==> config.mk <==
export PLATFORM = asap7
export DESIGN_NAME = fifo_rd_stream_flat
export DESIGN_NICKNAME = d
export VERILOG_FILES = /design/src/rtl/fifo_pkg.sv /design/src/rtl/fifo_rd_stream_if.sv /design/src/rtl/rd_skid_buf.sv /design/src/rtl/fifo_rd_stream.sv /design/src/flat_wrapper.sv
export SDC_FILE = /design/constraint.sdc
export NUM_CORES = 1
export LEC_CHECK = 0
export BUFFER_PORTS_ARGS = -buffer_cell BUFx2_ASAP7_75t_R
export CAP_MARGIN = 40
export CORE_MARGIN = 1
export CORE_UTILIZATION = 56
export CORNER = WC
export DETAILED_ROUTE_END_ITERATION = 8
export PLACE_DENSITY = 0.8
export SLEW_MARGIN = 5
export SYNTH_ARGS = -nofsm -noshare
export SYNTH_HDL_FRONTEND = slang
export SYNTH_SLANG_ARGS = --single-unit
==> constraint.sdc <==
# times in ps, capacitances in fF
create_clock -name rd_clk -period 460 [get_ports rd_clk]
set_clock_uncertainty 20 [all_clocks]
set_input_delay 23 -clock rd_clk [delete_from_list [all_inputs] [get_ports rd_clk]]
set_output_delay 23 -clock rd_clk [all_outputs]
set_load 5 [all_outputs]
==> src/rtl/fifo_pkg.sv <==
// Shared definitions for the asynchronous FIFO read-side logic:
// default word width and skid-buffer occupancy encoding.
package fifo_pkg;

  localparam int unsigned DATA_W = 16;

  typedef enum logic [1:0] {
    OCC_0 = 2'd0,
    OCC_1 = 2'd1,
    OCC_2 = 2'd2
  } occ_e;

  function automatic logic [2:0] occ_count(input occ_e occ);
    return {1'b0, logic'(occ[1]), logic'(occ[0])};
  endfunction

endpackage

==> src/rtl/fifo_rd_stream_if.sv <==
// FIFO read port plus downstream valid/ready stream, bundled for fifo_rd_stream.
// master = drain engine side, slave = FIFO/downstream environment side.
interface fifo_rd_stream_if
  import fifo_pkg::*;
#(
  parameter int unsigned DATA_W = fifo_pkg::DATA_W
) ();

  logic              fifo_empty;
  logic              fifo_rd_en;
  logic [DATA_W-1:0] fifo_rd_data;
  logic              m_valid;
  logic              m_ready;
  logic [DATA_W-1:0] m_data;

  modport master (
    input  fifo_empty, fifo_rd_data, m_ready,
    output fifo_rd_en, m_valid, m_data
  );

  modport slave (
    output fifo_empty, fifo_rd_data, m_ready,
    input  fifo_rd_en, m_valid, m_data
  );

endinterface

==> src/rtl/rd_skid_buf.sv <==
// Two-entry skid buffer: head presents the current word, tail catches the
// word still arriving from the FIFO while downstream is stalled.
module rd_skid_buf
  import fifo_pkg::*;
#(
  parameter int unsigned DATA_W = fifo_pkg::DATA_W
) (
  input  logic              i_clk,
  input  logic              i_rst_n,
  input  logic              i_push,
  input  logic [DATA_W-1:0] i_data,
  input  logic              i_pop,
  output occ_e              o_occ,
  output logic [DATA_W-1:0] o_head
);

  occ_e              r_occ;
  logic [DATA_W-1:0] r_head;
  logic [DATA_W-1:0] r_tail;

  always_ff @(posedge i_clk or negedge i_rst_n) begin
    if (!i_rst_n) begin
      r_occ  <= OCC_0;
      r_head <= '0;
      r_tail <= '0;
    end else begin
      case (r_occ)
        OCC_0: begin
          if (i_push) begin
            r_head <= i_data;
            r_occ  <= OCC_1;
          end
        end
        OCC_1: begin
          if (i_push && i_pop) begin
            r_head <= i_data;
          end else if (i_push) begin
            r_tail <= i_data;
            r_occ  <= OCC_2;
          end else if (i_pop) begin
            r_occ  <= OCC_0;
          end
        end
        // Credit logic upstream guarantees no push while full.
        OCC_2: begin
          if (i_pop) begin
            r_head <= r_tail;
            r_occ  <= OCC_1;
          end
        end
        default: r_occ <= OCC_0;
      endcase
    end
  end

  assign o_occ  = r_occ;
  assign o_head = r_head;

endmodule

==> src/rtl/fifo_rd_stream.sv <==
// Read-domain drain engine: pops the FIFO and re-presents words as a
// valid/ready stream at full rate. Define RD_WCOUNT_EN for rd_word_cnt.
module fifo_rd_stream
  import fifo_pkg::*;
#(
  parameter int unsigned DATA_W = fifo_pkg::DATA_W
) (
  input  logic              rd_clk,
  input  logic              rd_rst_n,
  fifo_rd_stream_if.master  bus
`ifdef RD_WCOUNT_EN
  ,
  output logic [15:0]       rd_word_cnt
`endif
);

  occ_e              w_occ;
  logic [DATA_W-1:0] w_head;
  logic              w_valid;
  logic              w_pop;
  logic              w_rd_en;
  logic [2:0]        w_credit_used;
  logic              r_inflight;

  assign w_valid = (w_occ != OCC_0);
  assign w_pop   = w_valid & bus.m_ready;

  // Slots committed after this edge: buffered + arriving - leaving.
  // pop implies occ >= 1, so this never underflows.
  assign w_credit_used = occ_count(w_occ) + {2'b00, r_inflight} - {2'b00, w_pop};
  assign w_rd_en       = rd_rst_n & ~bus.fifo_empty & (w_credit_used < 3'd2);

  always_ff @(posedge rd_clk or negedge rd_rst_n) begin
    if (!rd_rst_n) begin
      r_inflight <= 1'b0;
    end else begin
      r_inflight <= w_rd_en;
    end
  end

  rd_skid_buf #(
    .DATA_W (DATA_W)
  ) u_skid (
    .i_clk   (rd_clk),
    .i_rst_n (rd_rst_n),
    .i_push  (r_inflight),
    .i_data  (bus.fifo_rd_data),
    .i_pop   (w_pop),
    .o_occ   (w_occ),
    .o_head  (w_head)
  );

  assign bus.fifo_rd_en = w_rd_en;
  assign bus.m_valid    = w_valid;
  assign bus.m_data     = w_head;

`ifdef RD_WCOUNT_EN
  logic [15:0] r_word_cnt;

  always_ff @(posedge rd_clk or negedge rd_rst_n) begin
    if (!rd_rst_n) begin
      r_word_cnt <= '0;
    end else if (w_pop) begin
      r_word_cnt <= r_word_cnt + 16'd1;
    end
  end

  assign rd_word_cnt = r_word_cnt;
`endif

endmodule

==> src/flat_wrapper.sv <==
// flat-port wrapper written by rule: the top's interface ports become plain ports
module fifo_rd_stream_flat import fifo_pkg::*;
#(
  parameter int unsigned DATA_W = fifo_pkg::DATA_W
)
  (rd_clk, rd_rst_n, bus_fifo_empty, bus_fifo_rd_data, bus_m_ready, bus_fifo_rd_en, bus_m_valid, bus_m_data);
  fifo_rd_stream_if #(.DATA_W(DATA_W)) bus_i ();
  input  logic rd_clk;
  input  logic rd_rst_n;
  input wire logic [$bits(bus_i.fifo_empty)-1:0] bus_fifo_empty;
  input wire logic [$bits(bus_i.fifo_rd_data)-1:0] bus_fifo_rd_data;
  input wire logic [$bits(bus_i.m_ready)-1:0] bus_m_ready;
  output wire logic [$bits(bus_i.fifo_rd_en)-1:0] bus_fifo_rd_en;
  output wire logic [$bits(bus_i.m_valid)-1:0] bus_m_valid;
  output wire logic [$bits(bus_i.m_data)-1:0] bus_m_data;
  assign bus_i.fifo_empty = bus_fifo_empty;
  assign bus_i.fifo_rd_data = bus_fifo_rd_data;
  assign bus_i.m_ready = bus_m_ready;
  assign bus_fifo_rd_en = bus_i.fifo_rd_en;
  assign bus_m_valid = bus_i.m_valid;
  assign bus_m_data = bus_i.m_data;
  fifo_rd_stream #(.DATA_W(DATA_W)) u_core (.rd_clk(rd_clk), .rd_rst_n(rd_rst_n), .bus(bus_i));
endmodule
==> flow_metrics.py, run 1 <==
metrics = {
    "status": {
        "status": "complete, no violations",
    },
    "yosys": {
        "yosysUniqueCellTypes": 23,
        "ys.flop_type": "DFFASRHQNx1",
        "ys_seq_elements": 35,
        "synthArstFlopShare_pct": 100,
        "ys_warn_count": 1,
        "syn_inst": 196,
        "seq_area_frac_synth_pct": 49.1,
        "avgSynthCellArea_sq_um": 0.138,
        "synthesis.area_sq_um": 27.0,
    },
    "placement": {
        "preCtsSetupSlack_ps": 62.5,
        "port_buffers": 37,
        "place_congestion": 0.492,
        "post-dp-hpwl_um": 347,
    },
    "floorplan": {
        "die_x_um": 8.95,
        "core_sq_um": 46.7,
        "die_area_sq_um": 80.0,
        "initial_utilization_pct": 57.9,
        "top_level_ports": 38,
        "die_y_um": 8.95,
        "num_rows": 25,
    },
    "worst_setup_path": {
        "cp_num_cells": 5,
        "slowest_delay_ps": 121,
        "cpMaxStageDelayCell": "DFFASRHQNx1",
        "worstPathCellList": "INVx2, OA21x2, OAI22x1, AND3x1, BUFx2",
        "worstSetupPathType": "register to output pin",
        "crit_path_end_kind": "output pin",
        "path_buf_inv": 2,
        "worstPathMaxFanout": 8,
        "required_ps": 417,
        "reg2reg_from": "u_core.u_skid.o_occ[0]$_DFFE_PN0P_",
        "ff2ff_path_depth": 6,
        "arrival_ps": 402,
        "start_kind": "register",
        "cpLargestDelayFamily": "flip-flops",
        "crit_start": "u_core.u_skid.o_occ[0]$_DFFE_PN0P_",
    },
    "timing": {
        "finalHoldViolations": 0,
        "setup_viol": 0,
        "period_needed_ps": 445,
        "fin_tns_setup_ps": 0,
        "rsz0062_at_grt": "false",
        "fin_crit_sh_pct": 96.6,
        "slew_headroom_pct": 53.1,
        "setup_ws_ps": 15.5,
        "tightest_slew_ps": 150,
        "maxSlewViolCount": 0,
        "fmax_mhz": 2250,
    },
    "clocking": {
        "cts_sinks": 35,
        "clockBufferDepth": 2,
        "cts_tree": "built",
        "clockRootBuffer": "BUFx2",
        "htreeDepth": 2,
        "cts_buffers": 5,
        "insertion_delay_ps": 77,
        "clk_transition_reported_paths_ps": 48,
    },
    "route": {
        "drt-initial-drc-count": 29,
        "wl_per_cell_um": 1.46,
        "num_vias": 2143,
        "viasPerCell": 5.82,
        "route.detailed.drc": 0,
        "first_pass_iters": 4,
        "wl_um": 539,
        "ant_nets": 0,
    },
    "hold_path": {
        "hold_class": "input pin to register",
        "holdPathStages": 5,
        "hp-start": "bus_fifo_rd_data[7]",
    },
    "power_and_ir_drop": {
        "p_leak_nw": 328,
        "vdd_drop_max_mv": 1.83,
        "p_per_area_mw_per_mm2": 7610,
    },
    "grt": {
        "grt_pass1_wl_um": 876,
        "track_usage_pct": 8.75,
        "grt_start_max_net_pins": 33,
        "grt_overflow": 0,
        "grt_pass1_vias": 1958,
    },
    "finish": {
        "drive_above_1_share_pct": 39.9,
        "layout_common_cells": "BUFx2 (98), INVx1 (35), DFFASRHQNx1 (35), TIEHIx1 (35), OR3x1 (32)",
        "diodes": 0,
        "fin_nets": 337,
        "final_common_cell": "BUFx2",
        "area_delta_synth_final_pct": 33.7,
    },
    "job": {
        "drv_cap": 0,
    },
}
[worst register-to-register path, delay by kind of cell, from the launching register on]
kind,cells,stage delay [ps]
simple gates,3,168
flops,1,127
buf+inv,2,76
compound gates,1,37
[worst paths after layout]
path / end / slack (ps)
setup / recovery: bus_fifo_rd_en / 15
hold / removal: u_core.u_skid.o_head[7]$_DFFE_PN0P_ / 2
setup reg to reg: u_core.u_skid.r_tail[13]$_DFFE_PN0P_ / 36
hold reg to reg: u_core.u_skid.o_head[9]$_DFFE_PN0P_ / 79
max in group asynchronous: u_core.u_skid.o_head[7]$_DFFE_PN0P_ / 352
min in group asynchronous: u_core.u_skid.r_tail[12]$_DFFE_PN0P_ / 3
[routing by layer]
layer	wire (um)	track usage (%)	vias up	part of all wire, %
M7	0	0	-	0
M6	0	0	0	0
M5	24	3.63	0	4.5
M4	60	3.15	32	11
M3	283	17.9	155	53
M2	170	18.2	1122	32
M1	-	-	834	-
[cell families after synthesis]
family	Yosys count	synth area share, %
flops	35	49.1
xor+xnor	1	0.594
compound gates	53	20.2
other cells	1	0.162
simple gates	56	18.8
buf+inv	50	11.1
[cell type report]
cell class                      count  area, sq um
Multi-Input combinational cell    110         10.7
Timing Repair Buffer               92         6.72
Fill cell                         239         10.5
Tie cell                           35         1.53
Tap cell                           50         1.46
Clock buffer                        8        0.714
Sequential cell                    35         13.3
Inverter                           38         1.72
[report_power, final]
part	internal, W	total [W]	switching (W)
Combinational	0.0000520	0.000112	0.0000593
Sequential	0.000104	0.000122	0.0000182
Clock	0.0000190	0.0000411	0.0000221
[Yosys cell counts (2+ instances only)]
cell type	count	area, sq um
BUFx3	3	0.262
AO21x1	16	1.40
BUFx2	5	0.365
AND3x1	3	0.262
BUFx6f	2	0.292
OA21x2	19	1.94
OAI21x1	16	1.87
NAND2x1	2	0.175
OR3x1	32	2.80
INVx1	36	1.57
NOR2x1	16	1.40
DFFASRHQNx1	35	13.3
[through the flow]
stage | instance area [sq um] | instances | hold slack (ps) | util, % | total power [W]
finish | 36.1 | 368 | 2.25 | 77.4 | 0.000275
global route | 36.1 | 368 | 0.390 | 77.4 | 0.000284
CTS | 35.4 | 359 | 0.380 | 76.0 | 0.000273
detailed placement | 31.7 | 310 | 20.0 | 68.0 | 0.000227
global placement | 31.7 | 310 | 19.7 | 68.0 | 0.000226
floorplan | 28.5 | 230 | -25.2 | - | 0.000207
[repair_timing]
item,4_1_cts,5_1_grt
hold buffers,41,8
hold endpoints to repair,47,9
resized for setup,1,0
setup buffers,0,1
endpoints found under the setup margin,1,1
[registers in the layout, indices dropped and copies added, names as in the netlist]
register              flops
u_core.r_inflight         1
u_core.u_skid.o_head     16
u_core.u_skid.o_occ       2
u_core.u_skid.r_tail     16
(Power assumes the default switching activity.)
==> run 2, diff against run 1 <==
Settings changed: PLACE_DENSITY 0.8 to 0.84.
==> run 2 against run 1 <==
  * Clock-buffer cell count is 1 lower
  * Via count fell by 3.3%
  * Combinational power is essentially flat
  * Non-clock buffer count shrank 6
  * Sequential share of layout area up 0.44 points
  * Design area decreased by 1.2%
  * Sequential power hardly changed
  * Setup slack better by 7.8 ps
  * Critical endpoint unchanged
==> flow_metrics.py, run 2 (same netlist as run 1, synthesis figures left out) <==
metrics = {
    "status": {
        "status": "complete, no violations",
    },
    "timing": {
        "rsz0062_at_grt": "false",
        "maxSlewViolCount": 0,
        "fin_crit_sh_pct": 94.9,
        "slew_headroom_pct": 27.1,
        "finalHoldViolations": 0,
        "fmax_mhz": 2290,
        "whs_ps": 3.49,
        "setup_viol": 0,
        "setup_ws_ps": 23.3,
        "fin_tns_setup_ps": 0,
        "tightest_slew_ps": 233,
        "period_needed_ps": 437,
    },
    "placement": {
        "placed_cell_area_sq_um": 31.7,
        "port_buffers": 37,
        "post-dp-hpwl_um": 346,
        "preCtsSetupSlack_ps": 55.0,
        "place_congestion": 0.500,
    },
    "power_and_ir_drop": {
        "vdd_drop_max_mv": 1.53,
        "p_per_area_mw_per_mm2": 7700,
        "p_int_w": 0.000177,
        "clkPwrFrac_pct": 15.5,
        "p_leak_nw": 323,
        "comb_power_share_pct": 40.0,
        "switchingPower_w": 0.0000978,
        "power_frac_seq_pct": 44.5,
        "switching_share_pct": 35.6,
    },
    "grt": {
        "grt_overflow": 0,
        "grt-busiest-layer": "M2",
        "grtUsagem4_pct": 2.94,
        "track_usage_pct": 8.26,
        "grt_start_max_net_pins": 36,
        "grtUsagem2_pct": 17.6,
        "use_m3_pct": 16.6,
        "grt_pass1_vias": 1956,
        "grt_pass1_wl_um": 832,
    },
    "worst_setup_path": {
        "ff2ff_path_depth": 3,
        "crit_start": "u_core.u_skid.o_occ[1]$_DFFE_PN0P_",
        "worstPathCellList": "INVx2, OA21x2, OAI22x1, AND3x1, BUFx2",
        "r2r_setup_slack_ps": 43,
        "crit_path_end_kind": "output pin",
        "reg2reg_to": "u_core.u_skid.o_head[3]$_DFFE_PN0P_",
        "required_ps": 417,
        "worstSetupPathType": "register to output pin",
        "arrival_ps": 394,
        "cpMaxStageDelayCell": "DFFASRHQNx1",
        "start_kind": "register",
        "slowest_delay_ps": 134,
        "crit_end": "bus_fifo_rd_en",
        "reg2reg_from": "u_core.u_skid.o_occ[1]$_DFFE_PN0P_",
        "worstPathMaxFanout": 8,
    },
    "clocking": {
        "insertion_delay_ps": 75,
        "clk_transition_reported_paths_ps": 46,
        "clockRootBuffer": "BUFx2",
        "clockBufferDepth": 2,
        "htreeDepth": 2,
        "cts_tree": "built",
        "cts_sinks": 35,
        "cts_buffers": 5,
    },
    "floorplan": {
        "top_level_ports": 38,
        "core_sq_um": 46.7,
        "die_y_um": 8.95,
        "die_x_um": 8.95,
        "initial_utilization_pct": 57.9,
        "die_area_sq_um": 80.0,
        "num_rows": 25,
    },
    "hold_path": {
        "hp-start": "bus_fifo_rd_data[1]",
        "hold_class": "input pin to register",
        "holdPathStages": 5,
    },
    "job": {
        "drv_cap": 0,
    },
    "finish": {
        "drive_above_1_share_pct": 38.3,
        "fin_nets": 331,
        "layout_common_cells": "BUFx2 (90), INVx1 (36), DFFASRHQNx1 (35), TIEHIx1 (35), OR3x1 (32)",
        "diodes": 0,
        "final_common_cell": "BUFx2",
        "fillers": 255,
        "design_area_sq_um": 35.7,
        "area_delta_synth_final_pct": 32.1,
    },
    "route": {
        "route.detailed.drc": 0,
        "first_pass_iters": 4,
        "num_vias": 2072,
        "wl_um": 507,
        "viasPerCell": 5.74,
        "wl_per_cell_um": 1.40,
        "ant_nets": 0,
        "drt-initial-drc-count": 34,
    },
}
==> run 2: changes by cell type in the layout (fill, tap and decap cells not counted), sizes merged <==
cell,change
BUF,-7
==> run 2: power by group through the flow <==
stage | Combinational [W] | Clock, W | Sequential [W]
final | 0.000110 | 0.0000426 | 0.000122
after global routing | 0.000115 | 0.0000450 | 0.000124
after CTS | 0.000108 | 0.0000431 | 0.000123
after detailed placement | 0.000103 | 0 | 0.000124
after global placement | 0.000102 | 0 | 0.000124
after floorplan | 0.0000850 | 0 | 0.000122
==> run 2: worst max-delay path, delay by kind of cell, from the launching register on <==
kind | cells | cell delay [ps]
AND/OR/NAND/NOR | 1 | 47
flip-flops | 1 | 134
buffers and inverters | 2 | 82
AO/OA/AOI/OAI | 2 | 55
==> run 2: per-layer routing <==
| layer | vias to the layer above | wire length, um |
|---|---|---|
| M7 | - | 0 |
| M6 | 0 | 0 |
| M5 | 0 | 26 |
| M4 | 25 | 63 |
| M3 | 148 | 249 |
| M2 | 1078 | 167 |
| M1 | 821 | - |
==> run 2: through the flow <==
| step | util, % | instances | total power, W |
|---|---|---|---|
| 2_1_floorplan | - | 230 | 0.000207 |
| 3_3_place_gp | 67.8 | 309 | 0.000226 |
| 3_5_place_dp | 67.8 | 309 | 0.000228 |
| 4_1_cts | 75.4 | 354 | 0.000273 |
| 5_1_grt | 76.5 | 361 | 0.000284 |
| 6_report | 76.5 | 361 | 0.000275 |
==> run 2: worst min-delay path by stage <==
stage	endpoint
2_1_floorplan	u_core.r_inflight$_DFF_PN0_
3_3_place_gp	u_core.u_skid.r_tail[9]$_DFFE_PN0P_
3_5_place_dp	u_core.u_skid.r_tail[1]$_DFFE_PN0P_
4_1_cts	u_core.u_skid.o_head[12]$_DFFE_PN0P_
5_1_grt	u_core.u_skid.r_tail[6]$_DFFE_PN0P_
6_report	u_core.u_skid.o_head[1]$_DFFE_PN0P_
==> run 2: repair_timing <==
item	in CTS	in global routing
gates resized for setup	0	0
hold buffers	38	5
hold endpoints to repair	69	5
endpoints found under the setup margin	0	1
setup buffers	0	2
==> run 2: layout make-up <==
| class | count | area, sq um | share of cell area (%) |
|---|---|---|---|
| Tie cell | 35 | 1.53 | 4.29 |
| Sequential cell | 35 | 13.3 | 37.2 |
| Tap cell | 50 | 1.46 | 4.08 |
| Timing Repair Buffer | 86 | 6.28 | 17.6 |
| Multi-Input combinational cell | 110 | 10.7 | 30.0 |
| Clock buffer | 7 | 0.744 | 2.08 |
| Inverter | 38 | 1.71 | 4.78 |
==> run 3, diff against run 2 <==
Settings changed: ABC_AREA from default to 1, CORE_UTILIZATION 56 to 52, PLACE_DENSITY 0.84 to 0.81.
Clock period 460 ps to 400 ps, I/O delays scaled along.
==> run 3 against run 2 <==
  * The run now ends with setup timing unresolved
  * Cell count is 5.0% higher
  * Register-to-register slack worse by 20 ps
  * Clock-buffer cell count increased by 1
  * Utilization is 5.2 points lower
  * Area after synthesis rose by 14%
  * Setup slack worse by 33 ps
  * Critical path depth increased by 1
  * Clock power grew 13%
  * Die area increased by 18%
  * Non-clock buffer count rose by 8
  * Critical path type unchanged
  * Largest power group is now combinational logic
==> flow_metrics.py, run 3 <==
metrics = {
    "status": {
        "status": "finished, violations left",
        "failed_checks": "setup timing",
    },
    "timing": {
        "setup_viol": 1,
        "slew_headroom_pct": 48.3,
        "finalHoldViolations": 0,
        "fin_tns_setup_ps": -9.94,
        "setup_ws_ps": -9.94,
        "fmax_mhz": 2440,
        "maxSlewViolCount": 0,
        "fin_crit_sh_pct": 102,
        "tightest_slew_ps": 165,
        "period_needed_ps": 410,
        "rsz0062_at_grt": "true",
    },
    "yosys": {
        "ys_warn_count": 1,
        "ys_seq_elements": 35,
        "avgSynthCellArea_sq_um": 0.156,
        "synth_top_area_cell": "DFFASRHQNx1",
        "synth.most_common_cell": "DFFASRHQNx1",
        "synthArstFlopShare_pct": 100,
        "synth_commonest_cells": "DFFASRHQNx1 (35), OAI21x1 (34), NAND2x1 (31)",
        "synth_top_area_share_pct": 43.0,
        "synthesis.area_sq_um": 30.9,
        "synth_area_leaders": "DFFASRHQNx1 (43%), OAI21x1 (13%), NAND2x2 (10%), NAND2x1 (8.8%), NAND3x1 (8.3%)",
        "yosysUniqueCellTypes": 19,
        "ys.flop_type": "DFFASRHQNx1",
        "seq_area_frac_synth_pct": 43.0,
        "syn_inst": 198,
    },
    "worst_setup_path": {
        "reg2reg_from": "u_core.u_skid.o_occ[1]$_DFFE_PN0P_",
        "arrival_ps": 370,
        "required_ps": 360,
        "start_kind": "register",
        "crit_path_end_kind": "output pin",
        "crit_start": "u_core.u_skid.o_occ[1]$_DFFE_PN0P_",
        "worstPathMaxFanout": 5,
        "worstSetupPathType": "register to output pin",
    },
    "grt": {
        "grt_overflow": 0,
        "grt_pass1_vias": 2068,
        "grt_start_max_net_pins": 36,
        "grt_pass1_wl_um": 911,
        "track_usage_pct": 7.35,
    },
    "job": {
        "drv_cap": 0,
    },
    "power_and_ir_drop": {
        "p_per_area_mw_per_mm2": 11900,
        "vdd_drop_max_mv": 2.79,
        "p_leak_nw": 378,
    },
    "clocking": {
        "clockRootBuffer": "BUFx2",
        "cts_sinks": 35,
        "cts_tree": "built",
        "insertion_delay_ps": 78,
        "cts_buffers": 5,
        "clockBufferDepth": 2,
        "clk_transition_reported_paths_ps": 51,
        "htreeDepth": 2,
    },
    "placement": {
        "post-dp-hpwl_um": 360,
        "port_buffers": 37,
        "placed_cell_area_sq_um": 36.4,
        "place_congestion": 0.508,
        "placed_cells": 322,
    },
    "finish": {
        "area_delta_synth_final_pct": 33.8,
        "diodes": 0,
        "fillers": 310,
        "layout_common_cells": "BUFx2 (90), DFFASRHQNx1 (35), TIEHIx1 (35), OAI21x1 (34), NAND2x1 (30)",
        "final_common_cell": "BUFx2",
        "fin_nets": 342,
        "drive_above_1_share_pct": 47.4,
        "design_area_sq_um": 41.3,
        "final_cells": 379,
    },
    "floorplan": {
        "top_level_ports": 38,
        "num_rows": 28,
        "die_x_um": 9.70,
        "core_sq_um": 58.0,
        "die_y_um": 9.70,
        "die_area_sq_um": 94.2,
        "initial_utilization_pct": 53.2,
    },
    "route": {
        "drt-initial-drc-count": 27,
        "wl_per_cell_um": 1.46,
        "viasPerCell": 5.72,
        "first_pass_iters": 2,
        "wl_um": 553,
        "route.detailed.drc": 0,
        "num_vias": 2166,
        "ant_nets": 0,
    },
    "hold_path": {
        "hold_class": "input pin to async pin",
    },
}
-- run 3: cell count changes after synthesis, moves of 2 or more --
| cell | before | now |
|---|---|---|
| OR3x1 | 32 | 0 |
| NAND2x1 | 2 | 31 |
| NAND2x2 | 0 | 22 |
| OAI21x1 | 16 | 34 |
| INVx1 | 36 | 19 |
| NAND3x1 | 0 | 16 |
| AO21x1 | 16 | 1 |
| NOR2x1 | 16 | 1 |
| AND3x1 | 3 | 0 |
| AND2x2 | 1 | 3 |
| BUFx2 | 5 | 7 |
| BUFx6f | 2 | 0 |
| OA21x2 | 19 | 17 |
-- run 3: through the flow --
stage	setup slack (ps)	hold slack [ps]	total power [W]	util, %
after floorplan	7.26	-28.2	0.000391	-
after global placement	23.2	44.5	0.000424	62.7
after detailed placement	19.0	44.0	0.000427	62.7
after CTS	-10.2	0.941	0.000490	69.9
after global routing	-21.5	-0.0190	0.000510	71.3
final	-9.94	3.37	0.000493	71.3
-- run 3: worst paths after layout --
| kind | slack, ps | depth (start not counted) | end |
|---|---|---|---|
| setup / recovery | -10 | 6 | bus_fifo_rd_en |
| hold / removal | 3 | 4 | u_core.u_skid.o_head[7]$_DFFE_PN0P_ |
| setup reg to reg | 23 | 7 | u_core.u_skid.r_tail[2]$_DFFE_PN0P_ |
| hold reg to reg | 86 | 3 | u_core.u_skid.o_head[3]$_DFFE_PN0P_ |
| max in group asynchronous | 299 | 4 | u_core.u_skid.o_head[4]$_DFFE_PN0P_ |
| min in group rd_clk | 5 | 4 | u_core.r_inflight$_DFF_PN0_ |
-- run 3: cells by family (layout without fill, tap and decap cells) --
kind of cell	after synthesis	count (layout)	share of synthesized area, %
AO/OA/AOI/OAI	53	53	19.1
buffers and inverters	33	124	7.23
flip-flops	35	35	43.0
other	1	35	0.142
AND/OR/NAND/NOR	76	76	30.5
-- run 3: where the power goes --
group | internal, W | leakage (nW) | switching, W | total [W]
clock network | 0.0000219 | 10.8 | 0.0000264 | 0.0000483
registers | 0.000141 | 87.3 | 0.0000234 | 0.000164
logic | 0.000116 | 280 | 0.000165 | 0.000281
-- run 3: per-layer routing --
layer  wire length, um  GRT usage, %
M2                 198          16.1
M5                  30          3.52
M6                   0             0
M4                  42          2.24
M3                 281          14.2
M7                   0             0
-- run 3: repair_timing --
action,CTS,global route
setup buffers,4,2
pin swaps,2,1
hold endpoints to repair,69,7
setup endpoints to repair,1,33
cloned,1,1
resized for setup,11,6
hold buffers,35,7
-- run 3: worst max-delay path: stages, from the launching register on --
cell,delay [ps]
DFFASRHQNx1,109
BUFx10,48
NAND2x2,20
AND2x4,31
OAI21x1,15
AND2x2,37
BUFx6f,30
-- run 3: final cells by class --
cell class / count / area [sq um] / area share (%)
clock buffer: 8 / 0.714 / 1.73
inverter: 22 / 1.05 / 2.54
multi-input combinational: 129 / 15.4 / 37.4
sequential: 35 / 13.3 / 32.1
tap: 56 / 1.63 / 3.95
tie: 35 / 1.53 / 3.71
timing repair buffer: 94 / 7.67 / 18.6
